[config.mk]
export PLATFORM = ihp-sg13g2
export DESIGN_NAME = check_seq_multi_flat
export DESIGN_NICKNAME = d
export VERILOG_FILES = /design/src/rtl/check_seq_multi_pkg.sv /design/src/rtl/check_seq_multi_if.sv /design/src/rtl/check_seq_multi_chan.sv /design/src/rtl/check_seq_multi.sv /design/src/flat_wrapper.sv
export SDC_FILE = /design/constraint.sdc
export NUM_CORES = 1
export LEC_CHECK = 0
export CORE_UTILIZATION = 48
export CTS_CLUSTER_SIZE = 8
export DETAILED_ROUTE_END_ITERATION = 16
export DONT_BUFFER_PORTS = 1
export PLACE_DENSITY = 0.69
export SYNTH_ARGS = -nofsm -noshare
export SYNTH_HDL_FRONTEND = slang
export SYNTH_SLANG_ARGS = --single-unit
[constraint.sdc]
create_clock -name clk -period 3.8 [get_ports clk]
set_input_delay 0.38 -clock clk [delete_from_list [all_inputs] [get_ports clk]]
set_output_delay 0.38 -clock clk [all_outputs]
set_load 0.02 [all_outputs]
[src/rtl/check_seq_multi_pkg.sv]
// check_seq_pkg: shared types, LFSR constants and counter helper for the multi-channel sequence checker.
package check_seq_pkg;
  typedef enum logic {WAIT, RUN} state_t;
  localparam logic [15:0] LFSR_SEED = 16'hACE1;
  // Fibonacci taps 16,14,13,11 as a bit mask over lfsr[15:0]
  localparam logic [15:0] LFSR_TAPS = 16'hB400;
  function automatic logic [31:0] sat_inc(input logic [31:0] v, input int unsigned w);
    return (v == (32'hFFFF_FFFF >> (32 - w))) ? v : v + 32'd1;
  endfunction
endpackage

[src/rtl/check_seq_multi_if.sv]
// check_seq_multi_if: bundled per-channel valid/ready/data stream feeding the checker.
interface check_seq_multi_if #(parameter int NCH = 4, parameter int DW = 32);
  logic [NCH-1:0] up_valid;
  logic [NCH*DW-1:0] up_data;
  logic [NCH-1:0] up_ready;
  modport master(output up_valid, output up_data, input up_ready);
  modport slave(input up_valid, input up_data, output up_ready);
endinterface

[src/rtl/check_seq_multi_chan.sv]
// check_seq_chan: one channel -- 2-entry skid stage, hold throttle, sequence FSM and saturating counters.
// CHECK_SEQ_LFSR_STALL_EN adds a per-channel LFSR that randomly stalls the consumer.
module check_seq_chan
  import check_seq_pkg::*;
#(
  parameter int DW = 32,
  parameter int DELAY = 0,
  parameter int STEP = 1,
  parameter int CW = 16
`ifdef CHECK_SEQ_LFSR_STALL_EN
  , parameter int CH = 0
`endif
) (
  input  logic          clk,
  input  logic          rst,
  input  logic          clr,
  input  logic          i_valid,
  input  logic [DW-1:0] i_data,
  output logic          o_ready,
  output logic [CW-1:0] o_beat_cnt,
  output logic [CW-1:0] o_err_cnt,
  output logic          o_err_pulse,
  output logic          o_err_flag
);
  localparam int HW = DELAY > 0 ? $clog2(DELAY + 1) : 1;
  logic [DW-1:0] r_mem [2];
  logic          r_wp, r_rp;
  logic [1:0]    r_cnt;
  logic [HW-1:0] r_hold;
  logic [DW-1:0] r_exp;
  state_t        r_state, w_state_nxt;
  logic          w_push, w_pop, w_stall, w_mis;
  logic [1:0]    w_cnt_nxt;
  logic [DW-1:0] w_data;

  assign w_push    = i_valid & o_ready;
  assign w_pop     = (r_cnt != 2'd0) & (r_hold == '0) & ~w_stall;
  assign w_cnt_nxt = r_cnt + {1'b0, w_push} - {1'b0, w_pop};
  assign w_data    = r_mem[r_rp];

`ifdef CHECK_SEQ_LFSR_STALL_EN
  logic [15:0] r_lfsr;
  always_ff @(posedge clk)
    r_lfsr <= rst ? LFSR_SEED ^ 16'(CH) : {r_lfsr[14:0], ^(r_lfsr & LFSR_TAPS)};
  assign w_stall = r_lfsr[1:0] == 2'b00;
`else
  assign w_stall = 1'b0;
`endif

  always_comb begin
    w_state_nxt = w_pop ? RUN : r_state;
    w_mis       = w_pop && (r_state == RUN) && (w_data != r_exp);
  end

  always_ff @(posedge clk)
    if (w_push) r_mem[r_wp] <= i_data;

  always_ff @(posedge clk) begin
    if (rst) begin
      r_wp        <= 1'b0;
      r_rp        <= 1'b0;
      r_cnt       <= 2'd0;
      r_hold      <= '0;
      o_ready     <= 1'b0;
      r_state     <= WAIT;
      r_exp       <= '0;
      o_beat_cnt  <= '0;
      o_err_cnt   <= '0;
      o_err_pulse <= 1'b0;
      o_err_flag  <= 1'b0;
    end else begin
      r_wp        <= r_wp ^ w_push;
      r_rp        <= r_rp ^ w_pop;
      r_cnt       <= w_cnt_nxt;
      r_hold      <= w_pop ? HW'(DELAY) : (r_hold != '0 ? r_hold - HW'(1) : r_hold);
      o_ready     <= w_cnt_nxt != 2'd2;
      r_state     <= w_state_nxt;
      // a match means data == exp, so both WAIT seeding and resync collapse to data+STEP
      r_exp       <= w_pop ? w_data + DW'(STEP) : r_exp;
      o_beat_cnt  <= clr ? '0 : (w_pop ? CW'(sat_inc(32'(o_beat_cnt), CW)) : o_beat_cnt);
      o_err_cnt   <= clr ? '0 : (w_mis ? CW'(sat_inc(32'(o_err_cnt), CW)) : o_err_cnt);
      o_err_pulse <= w_mis;
      o_err_flag  <= ~clr & (o_err_flag | w_mis);
    end
  end
endmodule

[src/rtl/check_seq_multi.sv]
// check_seq_multi: NCH independent stream sequence checkers with a global sticky error flag.
// CHECK_SEQ_LFSR_STALL_EN enables pseudo-random consumer stalls in every channel.
module check_seq_multi
  import check_seq_pkg::*;
#(
  parameter int NCH = 4,
  parameter int DW = 32,
  parameter int DELAY = 0,
  parameter int STEP = 1,
  parameter int CW = 16
) (
  input  logic                clk,
  input  logic                rst,
  check_seq_multi_if.slave    up,
  input  logic                clr,
  output logic [NCH*CW-1:0]   beat_cnt,
  output logic [NCH*CW-1:0]   err_cnt,
  output logic [NCH-1:0]      err_pulse,
  output logic                err_any
);
  logic [NCH-1:0] w_err_flag;

  for (genvar i = 0; i < NCH; i++) begin : g_ch
    check_seq_chan #(
      .DW(DW), .DELAY(DELAY), .STEP(STEP), .CW(CW)
`ifdef CHECK_SEQ_LFSR_STALL_EN
      , .CH(i)
`endif
    ) u_chan (
      .clk        (clk),
      .rst        (rst),
      .clr        (clr),
      .i_valid    (up.up_valid[i]),
      .i_data     (up.up_data[i*DW +: DW]),
      .o_ready    (up.up_ready[i]),
      .o_beat_cnt (beat_cnt[i*CW +: CW]),
      .o_err_cnt  (err_cnt[i*CW +: CW]),
      .o_err_pulse(err_pulse[i]),
      .o_err_flag (w_err_flag[i])
    );
  end

  assign err_any = |w_err_flag;
endmodule

[src/flat_wrapper.sv]
// flat-port wrapper written by rule: the top's interface ports become plain ports
module check_seq_multi_flat import check_seq_pkg::*;
#(
  parameter int NCH = 4,
  parameter int DW = 32,
  parameter int DELAY = 0,
  parameter int STEP = 1,
  parameter int CW = 16
)
  (clk, rst, clr, beat_cnt, err_cnt, err_pulse, err_any, up_up_valid, up_up_data, up_up_ready);
  check_seq_multi_if #(.NCH(NCH), .DW(DW)) up_i ();
  input  logic clk;
  input  logic rst;
  input  logic clr;
  output logic [NCH*CW-1:0] beat_cnt;
  output logic [NCH*CW-1:0] err_cnt;
  output logic [NCH-1:0] err_pulse;
  output logic err_any;
  input wire logic [$bits(up_i.up_valid)-1:0] up_up_valid;
  input wire logic [$bits(up_i.up_data)-1:0] up_up_data;
  output wire logic [$bits(up_i.up_ready)-1:0] up_up_ready;
  assign up_i.up_valid = up_up_valid;
  assign up_i.up_data = up_up_data;
  assign up_up_ready = up_i.up_ready;
  check_seq_multi #(.NCH(NCH), .DW(DW), .DELAY(DELAY), .STEP(STEP), .CW(CW)) u_core (.clk(clk), .rst(rst), .up(up_i), .clr(clr), .beat_cnt(beat_cnt), .err_cnt(err_cnt), .err_pulse(err_pulse), .err_any(err_any));
endmodule
Word-level counts from Yosys, hierarchy flattened --
Memories as Yosys holds them, arrays and structs flattened. A register that Yosys moved wholly into a read port is not among the register bits. Index checks and enable logic that the tools add are counted.
Storage, ports and cells: register bits 292, latch bits 0, RAM bits 256, ROM bits 0, input bits 135, output and inout port bits 137, word-level logic and storage cells 163, memories 4
Memories:
- u_core.g_ch[0].u_chan.r_mem | words 2, bits a word 32, read ports 1, clocked after memory_dff 1, write ports 1, RTL line check_seq_multi_chan.sv:26 | logic [DW-1:0] r_mem [2];
- u_core.g_ch[1].u_chan.r_mem | words 2, bits a word 32, read ports 1, clocked after memory_dff 1, write ports 1, RTL line check_seq_multi_chan.sv:26
- u_core.g_ch[2].u_chan.r_mem | words 2, bits a word 32, read ports 1, clocked after memory_dff 1, write ports 1, RTL line check_seq_multi_chan.sv:26
- u_core.g_ch[3].u_chan.r_mem | words 2, bits a word 32, read ports 1, clocked after memory_dff 1, write ports 1, RTL line check_seq_multi_chan.sv:26
Operators by class: add/sub/neg operators 24, multiply operators 0, div/mod/pow operators 0, magnitude comparators 0, eq/ne operators 16, shift operators 0, mux-type cells 12, bitwise logic cells 37, reductions and logical operators 26
Operators with widths (number):
- adder 16 x 1 -> 16 bit (second input constant) | 8
- adder 32 x 1 -> 32 bit (second input constant) | 4
- == test 16 bit (second input constant) | 8
- != test 32 bit | 4
- AND reduction 2 bit | 8
- NOT 1 bit | 13
- bitwise AND 1 bit | 12
- two-way mux 1 bit | 12
- OR reduction 3 bit | 4
- adder 2 x 1 -> 2 bit | 4
- logical AND 1 bit | 8
- != test 2 bit (second input constant) | 4
- nonzero test 2 bit | 4
- subtractor 2 x 1 -> 2 bit | 4
- XOR 1 bit | 8
- bitwise OR 1 bit | 4
- OR reduction 4 bit | 1
- subtractor 1 bit (second input constant) | 4
- OR reduction 2 bit | 1

Logic depth before layout (Yosys ltp) --
Gate-level depths: netlist of the first run.
word-level depth 6, depth in mapped cells 13, mapped depth without buffers 7

By module --
From an unflattened synthesis of the first run, not the netlist that was laid out.
Second synthesis, totals: cells, all modules 2819, area, all modules 52968.8 sq um
By module, submodules not included:
- check_seq_chan (u_core.g_ch[1].u_chan ...) | times used 3, cells an instance 699, area an instance 13190.5 sq um, seq. area each 6711.5 sq um
- check_seq_chan (u_core.g_ch[0].u_chan) | times used 1, cells an instance 721, area an instance 13382.8 sq um, seq. area each 6711.5 sq um
- check_seq_multi | times used 1, cells an instance 1, area an instance 14.5 sq um, seq. area each 0.0 sq um

Worst setup path after synthesis of the first run --
Ideal clock, no wire load.
kind register to register, start register u_core.g_ch[0].u_chan.r_rp (netlist name), end register u_core.g_ch[0].u_chan.o_err_cnt[6], library setup time 0.122 ns, data arrival time 1.483 ns, required time 3.678 ns, path slack 2.195 ns, cell stages (with the launch flop) 13, buffers on the path 5, period minus slack after synthesis 1.605 ns, cells stage by stage dfrbpq_1 > buf_16 > buf_16 > mux2_1 > buf_1 > xnor2_1 > nand4_1 > nor4_1 > a221oi_1 > buf_2 > buf_4 > nand3_1 > mux2_1
RTL lines:
- end signal: assignment | RTL line check_seq_multi_chan.sv:81 | o_err_cnt <= clr ? '0 : (w_mis ? CW'(sat_inc(32'(o_err_cnt), CW)) : o_err_cnt);
- end: declaration | RTL line check_seq_multi_chan.sv:21 | output logic [CW-1:0] o_err_cnt,

==> metrics.md, run 1 <==
| Metric | Value |
|---|---|
| # rows | 87 |
| Die height | 369 µm |
| First-pass DRT Iterations | 5 |
| Syn Area/Cell | 18.5 µm² |
| Dominant synthesized flop cell | dfrbpq_1 |
| Cell count after synthesis | 2,896 |
| Multi-input gate area | 23,700 µm² |
| Starting Density | 48.8% |
| Port Buffer Count | 0 |
| Period utilization | 69.0% |
| Count leader, synth | dfrbpq_1 |
| Ys Warns | 1 |
| Sequential area share after synthesis | 50.1% |
| Routed Antenna Nets | 0 |
| Worst min path class | in2reg |
| CP max FO | 8 |
| Worst Hold Path EP | u_core.g_ch[0].u_chan.o_ready |
| R2R Setup Slk | 1.18 ns |
| Fin. Hold Viols | 0 |
| Critical Path AT | 2.84 ns |
| Core footprint | 110,000 µm² |
| Final worst path period need | 2.62 ns |
| Count of pins over their slew limit | 0 |
| Setup_tns | 0 ns |
| Cell Area, Placed | 56,000 µm² |
| DR vias/cell | 6.06 |
| Most area-consuming cells after synthesis | dfrbpq_1 (50%), mux2_1 (15%), xnor2_1 (5.2%) |
| Nets | 3,535 |
| Outcome | finished with violations |
| Cell taking the most area after synthesis | dfrbpq_1 |
| Max-fanout violation count | 1 |
| CP startpoint kind | register |
| Setup Fix Bufs, Post-CTS | 0 |
| Die footprint | 136,000 µm² |
| Worst slew pin tran | 0.687 ns |
| Share of layout cells above drive strength 1 | 3.17% |
| Relative slew slack | 72.6% |
| Post-Syn Area | 53,500 µm² |
| Hold Crit Start | rst |
| Die X | 369 µm |
| Fillers | 5,771 |
| Root Driver | buf_16 |
| Setup violations, final | 0 |
| Vias in the first global route | 21,300 |
| CTS tree | done |
| Initial DRC count | 971 |
| Clock Tree Buf Depth | 3 |
| Register area | 26,800 µm² |
| Max IR drop VDD | 6650 µV |
| Crit-path slowest cell | mux2_1 |
| Yosys reg bits | 548 |
| Metal2 Wirelength | 50.7 mm |
| Total Routing Usage GR | 9.53% |
| # Taps | 0 |
| Antenna violations before repair | 0 |
| Cell area after layout | 60,400 µm² |
| Hold-fix buffers, CTS | 0 |
| Max stage delay on crit path | 0.26 ns |
| Power Density | 283 nW/µm² |
| Hpwl dp | 79.5 mm |
| Post-CTS Resized | 0 |
| Worst-Skew Late Latency | 0.34 ns |
| Largest net degree at the start of global routing | 118 |
| Clock Skew | 0.0118 ns |
| Clock sinks | 548 |
| FF-to-FF path depth | 12 |
| Reg-to-reg startpoint | u_core.g_ch[2].u_chan.r_rp |
| WL final | 100 mm |
| Worst EP required | 4.02 ns |
| Failing checks | fanout limit |
| DR vias | 20,700 |
| Metal3 Routed Length | 47.5 mm |
| Leak Pwr | 3430 nW |
| Hold path cells | 1 |
| # diodes | 0 |
| P&R area growth vs syn | 12.8% |
| DRC violations left | 0 |
| CP endpoint kind | register |
| Post-synth top cells | dfrbpq_1 (548), mux2_1 (432), buf_1 (232) |
| First-pass GRT wire length | 154 mm |
| Htree depth | 4 |
| R2r endpoint | u_core.g_ch[2].u_chan.o_err_cnt[3] |
| Yosys top cell area share | 50.1% |
| Num CTS Buffers | 86 |
| FMAX | 381 MHz |
| Gr ovfl total | 0 |
| Netlist cell types | 36 |
| RSZ-0062 raised after global routing | false |
| IO Pins | 272 |
| Crit path top cell by count | buf_1 |
| CP Cell Sequence | buf_1 > buf_1 > buf_1 > mux2_1 > xnor2_1 > nand4_1 > nor4_1 > a21oi_1 > buf_1 > buf_1 > nand4_1 > mux2_1 |
| Placer Congestion | 0.518 |
| Max-cap violations | 0 |
| Metal4 routed WL | 2.35 mm |
| CTS clk-pin slew, worst paths | 0.02 ns |
| Wirelength per Cell | 29.5 µm |
| Crit Path Category | reg2reg |
worst max-delay path, delay by kind of cell, from the launching register on:
family	cells	cell delay, ns
flops	1	0.23
mux	2	0.43
simple gates	3	0.48
buf+inv	5	1.04
compound gates	1	0.21
xor+xnor	1	0.11
worst max path at each step:
stage                                         end                        from  slack [ns]
5_1_grt        u_core.g_ch[2].u_chan.o_err_cnt[3]  u_core.g_ch[2].u_chan.r_rp        0.96
4_1_cts        u_core.g_ch[2].u_chan.o_err_cnt[3]  u_core.g_ch[2].u_chan.r_rp        1.17
2_1_floorplan  u_core.g_ch[0].u_chan.o_err_cnt[6]  u_core.g_ch[0].u_chan.r_rp        2.19
3_5_place_dp   u_core.g_ch[2].u_chan.o_err_cnt[3]  u_core.g_ch[2].u_chan.r_rp        1.20
3_3_place_gp   u_core.g_ch[2].u_chan.o_err_cnt[3]  u_core.g_ch[2].u_chan.r_rp        1.31
6_report       u_core.g_ch[2].u_chan.o_err_cnt[3]  u_core.g_ch[2].u_chan.r_rp        1.18
layer usage:
layer   track usage, %  part of all wire (%)
Metal2            22.1                    50
Metal3            16.3                    47
Metal4           0.213                   2.3
Metal5               0                     0
logic make-up (layout without fill, tap and decap cells):
family,Yosys count,after routing,share of synthesized area (%)
compound gates,289,289,5.21
xor+xnor,244,244,6.61
buf+inv,342,306,5.54
flops,548,548,50.1
mux,432,432,14.6
other cells,2,552,0.0271
simple gates,1039,1039,17.8
area by class of cell:
type	count	share of cell area, %
clock inverter	1	0.0180
inverter	39	0.351
tie	552	6.63
multi-input combinational	2004	39.3
sequential	548	44.4
clock buffer	97	7.28
timing repair buffer	169	2.03
through the flow:
stage | setup slack [ns] | std cells | util (%) | hold slack, ns | power, mW
floorplan | 2.19 | 3446 | - | 0.269 | 11.2
global placement | 1.31 | 3312 | 51.1 | 0.278 | 11.6
detailed placement | 1.20 | 3312 | 51.1 | 0.284 | 11.6
CTS | 1.17 | 3410 | 55.1 | 0.0850 | 17.2
global route | 0.956 | 3410 | 55.1 | 0.0700 | 17.7
finish | 1.18 | 3410 | 55.1 | 0.117 | 17.1
cell usage in the layout (no fill, tap or decap), drive strengths merged, types with 40 or more instances in the layout:
master,synthesis,routed
nand2,208,208
o21ai,92,92
buf,303,266
nor2,179,179
dfrbpq,548,548
and3,40,40
and2,103,103
nand2b,41,41
inv,39,40
nand3,189,189
mux2,432,432
a21oi,144,144
xnor2,191,191
nand4,87,87
tiehi,1,548
xor2,53,53
registers in the layout, indices dropped and copies added, names as in the netlist:
| signal | cells |
|---|---|
| u_core.g_ch.u_chan.o_beat_cnt | 64 |
| u_core.g_ch.u_chan.o_err_cnt | 64 |
| u_core.g_ch.u_chan.o_err_flag | 4 |
| u_core.g_ch.u_chan.o_err_pulse | 4 |
| u_core.g_ch.u_chan.o_ready | 4 |
| u_core.g_ch.u_chan.r_cnt | 8 |
| u_core.g_ch.u_chan.r_exp | 128 |
| u_core.g_ch.u_chan.r_hold | 4 |
| u_core.g_ch.u_chan.r_mem | 256 |
| u_core.g_ch.u_chan.r_rp | 4 |
| u_core.g_ch.u_chan.r_state | 4 |
| u_core.g_ch.u_chan.r_wp | 4 |
power breakdown:
part / switching [mW] / internal (mW) / total, mW
clock: 1.80 / 3.70 / 5.51
combinational: 1.05 / 1.08 / 2.13
sequential: 0.458 / 9.00 / 9.46
Note: power is estimated with default switching activity, not from simulation.
==> run 2, diff against run 1 <==
- clock period: 3.8 -> 2.47 ns (I/O delays scaled with it)
==> run 2 against run 1 <==
  * The run still ends with fanout limit unresolved
  * Highest routed layer is now Metal5
  * Combinational power is 62% higher
  * Die area stayed put
  * Sequential power is 54% higher
  * Critical path depth is 2 lower
==> metrics.md, run 2 (same netlist as run 1, synthesis figures left out) <==
| Metric | Value |
|---|---|
| Outcome | finished with violations (unchanged) |
| Failing checks | fanout limit (unchanged) |
| IO Pins | 272 (unchanged) |
| Core footprint | 110,000 µm² (unchanged) |
| Htree depth | 4 (unchanged) |
| Starting Density | 48.8% (unchanged) |
| # Taps | 0 (unchanged) |
| Clock Skew | 0.00872 ns (was 0.0118 ns) |
| # rows | 87 (unchanged) |
| CP max FO | 8 (unchanged) |
| Metal4 routed WL | 2.51 mm (was 2.35 mm) |
| First-pass GRT wire length | 155 mm (was 154 mm) |
| Setup_tns | 0 ns (unchanged) |
| Max-fanout violation count | 1 (unchanged) |
| Crit Path Category | reg2reg (unchanged) |
| Setup Fix Bufs, Post-CTS | 0 (unchanged) |
| Share of layout cells above drive strength 1 | 3.67% (was 3.17%) |
| Cells after DPL | 3,344 (was 3,312) |
| Num CTS Buffers | 86 (unchanged) |
| Largest net degree at the start of global routing | 108 (was 118) |
| Fin cells | 3,572 (was 3,410) |
| Hpwl dp | 80.7 mm (was 79.5 mm) |
| Most Crowded Layer GR | Metal2 (unchanged) |
| Final worst path period need | 2.24 ns (was 2.62 ns) |
| Routed Antenna Nets | 0 (unchanged) |
| Initial DRC count | 925 (was 971) |
| Port Buffer Count | 0 (unchanged) |
| Nets | 3,697 (was 3,535) |
| Metal2 Wirelength | 52.5 mm (was 50.7 mm) |
| Die footprint | 136,000 µm² (unchanged) |
| Relative slew slack | 75.5% (was 72.6%) |
| Metal2 usage | 22.7% (was 22.1%) |
| Power Density | 421 nW/µm² (was 283 nW/µm²) |
| Root Driver | buf_16 (unchanged) |
| CTS tree | done (unchanged) |
| Metal4 usage | 0.117% (was 0.213%) |
| Placer Congestion | 0.518 (about the same) |
| CP startpoint kind | register (unchanged) |
| Largest regs | u_core.g_ch.u_chan.r_mem x256, u_core.g_ch.u_chan.r_exp x128 (unchanged) |
| Max-cap violations | 0 (unchanged) |
| P&R area growth vs syn | 17.4% (was 12.8%) |
| DRC violations left | 0 (unchanged) |
| Vias in the first global route | 21,800 (was 21,300) |
| Worst min path class | in2reg (unchanged) |
| Worst-Skew Late Latency | 0.34 ns (about the same) |
| Antenna violations before repair | 0 (unchanged) |
| Clock Tree Buf Depth | 3 (unchanged) |
| FMAX | 446 MHz (was 381 MHz) |
| Fin util | 57.3% (was 55.1%) |
| Period utilization | 90.9% (was 69.0%) |
| Gr ovfl total | 0 (unchanged) |
| RSZ-0062 raised after global routing | false (unchanged) |
| Total Routing Usage GR | 9.58% (was 9.53%) |
| Critical Path AT | 2.46 ns (was 2.84 ns) |
| Fillers | 5,545 (was 5,771) |
| Most frequent cells in the layout | dfrbpq_1 (548), tiehi (548), mux2_1 (432) (unchanged) |
| Die X | 369 µm (unchanged) |
| Worst slew pin tran | 0.615 ns (was 0.687 ns) |
| Hold-fix buffers, CTS | 129 (was 0) |
| Worst EP required | 2.69 ns (was 4.02 ns) |
| Max FFs per register | 256 (unchanged) |
| DR vias | 21,200 (was 20,700) |
| Metal3 Use GR | 16.1% (was 16.3%) |
| Biggest register | u_core.g_ch.u_chan.r_mem (unchanged) |
| First-pass DRT Iterations | 5 (unchanged) |
| DR vias/cell | 5.92 (was 6.06) |
| Setup violations, final | 0 (unchanged) |
| Die height | 369 µm (unchanged) |
| Post-CTS Resized | 0 (unchanged) |
| Fin. Hold Viols | 0 (unchanged) |
| Count of pins over their slew limit | 0 (unchanged) |
| Hold Slack | 0.00661 ns (was 0.117 ns) |
| Leak Pwr | 3350 nW (was 3430 nW) |
| Total power | 26.5 mW (was 17.1 mW) |
| Clock sinks | 548 (unchanged) |
| CTS clk-pin slew, worst paths | 0.03 ns (was 0.02 ns) |
| Wirelength per Cell | 28.7 µm (was 29.5 µm) |
| Max IR drop VDD | 8890 µV (was 6650 µV) |
| Metal3 Routed Length | 47.4 mm (was 47.5 mm) |
| CP endpoint kind | register (unchanged) |
| WL final | 102 mm (was 100 mm) |
| # diodes | 0 (unchanged) |
==> run 2: changes by cell type in the layout (fill, tap and decap cells not counted), sizes merged <==
| cell | before | now |
|---|---|---|
| dlygate4sd3 | 0 | 129 |
| buf | 266 | 299 |
==> run 2: worst paths after layout <==
check	from	to	slack (ns)	depth (start not counted)
worst max-delay path	u_core.g_ch[2].u_chan.r_rp	u_core.g_ch[2].u_chan.o_err_cnt[5]	0.23	10
worst min-delay path	rst	u_core.g_ch[0].u_chan.r_exp[6]	0.007	1
worst max register to register	u_core.g_ch[2].u_chan.r_rp	u_core.g_ch[2].u_chan.o_err_cnt[5]	0.23	10
worst min register to register	u_core.g_ch[0].u_chan.r_state	u_core.g_ch[0].u_chan.r_state	0.29	2
==> run 2: area by class of cell <==
class	instances	area (µm²)	share of cell area, %
clock buffers	97	4400	7.00
clock inverters	1	10.9	0.0173
inverters	39	212	0.338
multi-input cells	2004	23700	37.7
flip-flops and latches	548	26800	42.7
tie cells	552	4010	6.37
repair buffers	331	3670	5.84
==> run 2: layer usage <==
layer / vias to the layer above / share of wire (%)
Metal5: - / 0.0049
Metal4: 2 / 2.5
Metal3: 422 / 46
Metal2: 9541 / 51
Metal1: 11200 / -
==> run 2: stage by stage <==
stage	worst slack, ns	cell area [µm²]
floorplan	0.865	57500
global placement	0.262	56300
detailed placement	0.216	56300
CTS	0.201	62900
global route	0.00937	62900
finish	0.226	62900
==> run 2: critical path: stages, from the launching register on <==
cell	delay, ns
dfrbpq_1	0.27
buf_2	0.18
buf_2	0.16
mux2_1	0.20
xnor2_1	0.14
nand4_1	0.16
nor4_1	0.27
a21oi_1	0.28
buf_1	0.21
nand4_1	0.09
mux2_1	0.17
==> run 2: report_power, final <==
group	total, mW	switching (mW)	internal (mW)
registers	14.6	0.726	13.9
clock network	8.46	2.76	5.70
logic	3.46	1.66	1.80
==> run 3, diff against run 2 <==
- CTS_BUF_LIST: not set -> sg13g2_buf_8
==> run 3 against run 2 <==
  * The run ends with hold timing, fanout limit unresolved
  * Register-to-register slack worse by 0.04 ns
  * Sequential cell count stayed put
  * Design area is 3.2% lower
  * Via count hardly changed
  * Largest cell class unchanged
  * Largest power group unchanged
==> metrics.md, run 3 (same netlist as run 1, synthesis figures left out) <==
| Metric | Value |
|---|---|
| DR vias | 21,100 (was 21,200) |
| Max IR drop VDD | 5730 µV (was 8890 µV) |
| Hold Crit Start | rst (unchanged) |
| DR vias/cell | 5.91 (was 5.92) |
| Nets | 3,703 (was 3,697) |
| CP endpoint kind | register (unchanged) |
| Port Buffer Count | 0 (unchanged) |
| Wirelength per Cell | 28.8 µm (was 28.7 µm) |
| P_int | 18.5 mW (was 21.4 mW) |
| Fin util | 55.5% (was 57.3%) |
| Crit Path Category | reg2reg (unchanged) |
| Die height | 369 µm (unchanged) |
| Hpwl dp | 80.7 mm (unchanged) |
| Worst slew pin tran | 0.664 ns (was 0.615 ns) |
| Hold Slack | -0.0301 ns (was 0.00661 ns) |
| Core footprint | 110,000 µm² (unchanged) |
| WL final | 103 mm (was 102 mm) |
| Worst min path class | in2reg (unchanged) |
| DRC violations left | 0 (unchanged) |
| Max-fanout violation count | 3 (was 1) |
| CTS tree | done (unchanged) |
| Register share of total power | 62.7% (was 55.0%) |
| Placer Congestion | 0.518 (unchanged) |
| Setup violations, final | 0 (unchanged) |
| Worst EP required | 2.73 ns (was 2.69 ns) |
| Failing checks | hold timing, fanout limit (was fanout limit) |
| RSZ-0062 raised after global routing | false (unchanged) |
| Critical Path Start | u_core.g_ch[2].u_chan.r_rp (unchanged) |
| Die footprint | 136,000 µm² (unchanged) |
| Starting Density | 48.8% (unchanged) |
| Place WS | 0.216 ns (unchanged) |
| Max-cap violations | 0 (unchanged) |
| Reg-to-reg startpoint | u_core.g_ch[2].u_chan.r_rp (unchanged) |
| Combinational share of power | 15.0% (was 13.1%) |
| Clk pwr share | 22.3% (was 31.9%) |
| # Taps | 0 (unchanged) |
| Cell area after layout | 60,800 µm² (was 62,900 µm²) |
| CP startpoint kind | register (unchanged) |
| Vias in the first global route | 21,700 (was 21,800) |
| First-pass GRT wire length | 154 mm (was 155 mm) |
| Root Driver | buf_8 (was buf_16) |
| R2R Setup Slk | 0.19 ns (was 0.23 ns) |
| Max FFs per register | 256 (unchanged) |
| Final worst path period need | 2.28 ns (was 2.24 ns) |
| Count of pins over their slew limit | 0 (unchanged) |
| Worst-Skew Late Latency | 0.39 ns (was 0.34 ns) |
| First-pass DRT Iterations | 5 (unchanged) |
| Relative slew slack | 73.5% (was 75.5%) |
| Clock sinks | 548 (unchanged) |
| Post-CTS Resized | 0 (unchanged) |
| Clock Skew | 0.0132 ns (was 0.00872 ns) |
| Metal3 Routed Length | 47.6 mm (was 47.4 mm) |
| Fin. Hold Viols | 15 (was 0) |
| Period utilization | 92.3% (was 90.9%) |
| Most frequent cells in the layout | dfrbpq_1 (548), tiehi (548), mux2_1 (432) (unchanged) |
| Net Sw Frac | 20.1% (was 19.4%) |
| Biggest register | u_core.g_ch.u_chan.r_mem (unchanged) |
| CTS clk-pin slew, worst paths | 0.03 ns (about the same) |
| CP max FO | 8 (unchanged) |
| Die X | 369 µm (unchanged) |
| Outcome | finished with violations (unchanged) |
| Total Routing Usage GR | 9.55% (was 9.58%) |
| Leak Pwr | 3400 nW (was 3350 nW) |
| Setup_tns | 0 ns (unchanged) |
| Num CTS Buffers | 86 (unchanged) |
| Antenna violations before repair | 0 (unchanged) |
| IO Pins | 272 (unchanged) |
| Metal4 routed WL | 2.79 mm (was 2.51 mm) |
| Metal2 Wirelength | 52.5 mm (about the same) |
| Largest regs | u_core.g_ch.u_chan.r_mem x256, u_core.g_ch.u_chan.r_exp x128 (unchanged) |
| Worst Setup Slack, final | 0.189 ns (was 0.226 ns) |
| # diodes | 0 (unchanged) |
| Htree depth | 4 (unchanged) |
| Largest net degree at the start of global routing | 96 (was 108) |
| Initial DRC count | 983 (was 925) |
| # rows | 87 (unchanged) |
| Clock Tree Buf Depth | 3 (unchanged) |
| Cell Area, Placed | 56,300 µm² (unchanged) |
| Sw power | 4.66 mW (was 5.14 mW) |
| P&R area growth vs syn | 13.6% (was 17.4%) |
| FMAX | 438 MHz (was 446 MHz) |
| Critical Path AT | 2.54 ns (was 2.46 ns) |
| Gr ovfl total | 0 (unchanged) |
| Share of layout cells above drive strength 1 | 3.66% (was 3.67%) |
| Routed Antenna Nets | 0 (unchanged) |
| Power Density | 382 nW/µm² (was 421 nW/µm²) |
## run 3: cell count changes in the layout (fill, tap and decap cells not counted), sizes merged
cell         change
buf              +4
dlygate4sd3      +3
## run 3: critical path: stages (launching register included)
cell	delay (ns)
dfrbpq_1	0.27
buf_2	0.17
buf_2	0.16
mux2_1	0.20
xnor2_1	0.16
nand4_1	0.16
nor4_1	0.29
a21oi_1	0.29
buf_1	0.20
nand4_1	0.09
mux2_1	0.17
## run 3: layout make-up
class	instances	area, µm²
multi-input combinational	2004	23700
tie	552	4010
clock buffer	98	2310
clock inverter	1	5.44
timing repair buffer	337	3740
sequential	548	26800
fill	5752	48900
inverter	39	212
## run 3: what timing repair did
action	4_1_cts	5_1_grt
setup buffers	0	0
hold buffers	129	3
endpoints found under the hold margin	279	3
## run 3: worst paths after layout
kind,cells after the start,endpoint
setup reg to reg,10,u_core.g_ch[2].u_chan.o_err_cnt[5]
hold reg to reg,2,u_core.g_ch[3].u_chan.o_err_flag
hold / removal,1,u_core.g_ch[3].u_chan.r_exp[17]
setup / recovery,10,u_core.g_ch[2].u_chan.o_err_cnt[5]
## run 3: power groups by stage
stage | combinational, mW | sequential [mW] | clock, mW
global route | 3.79 | 14.7 | 5.60
detailed placement | 3.27 | 14.7 | 0
finish | 3.48 | 14.6 | 5.18
global placement | 3.19 | 14.6 | 0
CTS | 3.44 | 14.6 | 5.29
floorplan | 2.89 | 14.3 | 0
## run 3: stage by stage
stage	std cells	power [mW]	hold slack, ns
final	3579	23.2	-0.0301
after global routing	3579	24.1	0.0209
after floorplan	3446	17.2	0.269
after CTS	3572	23.3	0.0279
after global placement	3344	17.8	0.280
after detailed placement	3344	18.0	0.282
## run 3: routing by layer
metal	share of wire (%)	vias to the layer above	GRT usage, %
Metal5	0.079	-	0
Metal4	2.7	6	0.145
Metal3	46	466	16.1
Metal2	51	9476	22.5
Metal1	-	11200	-
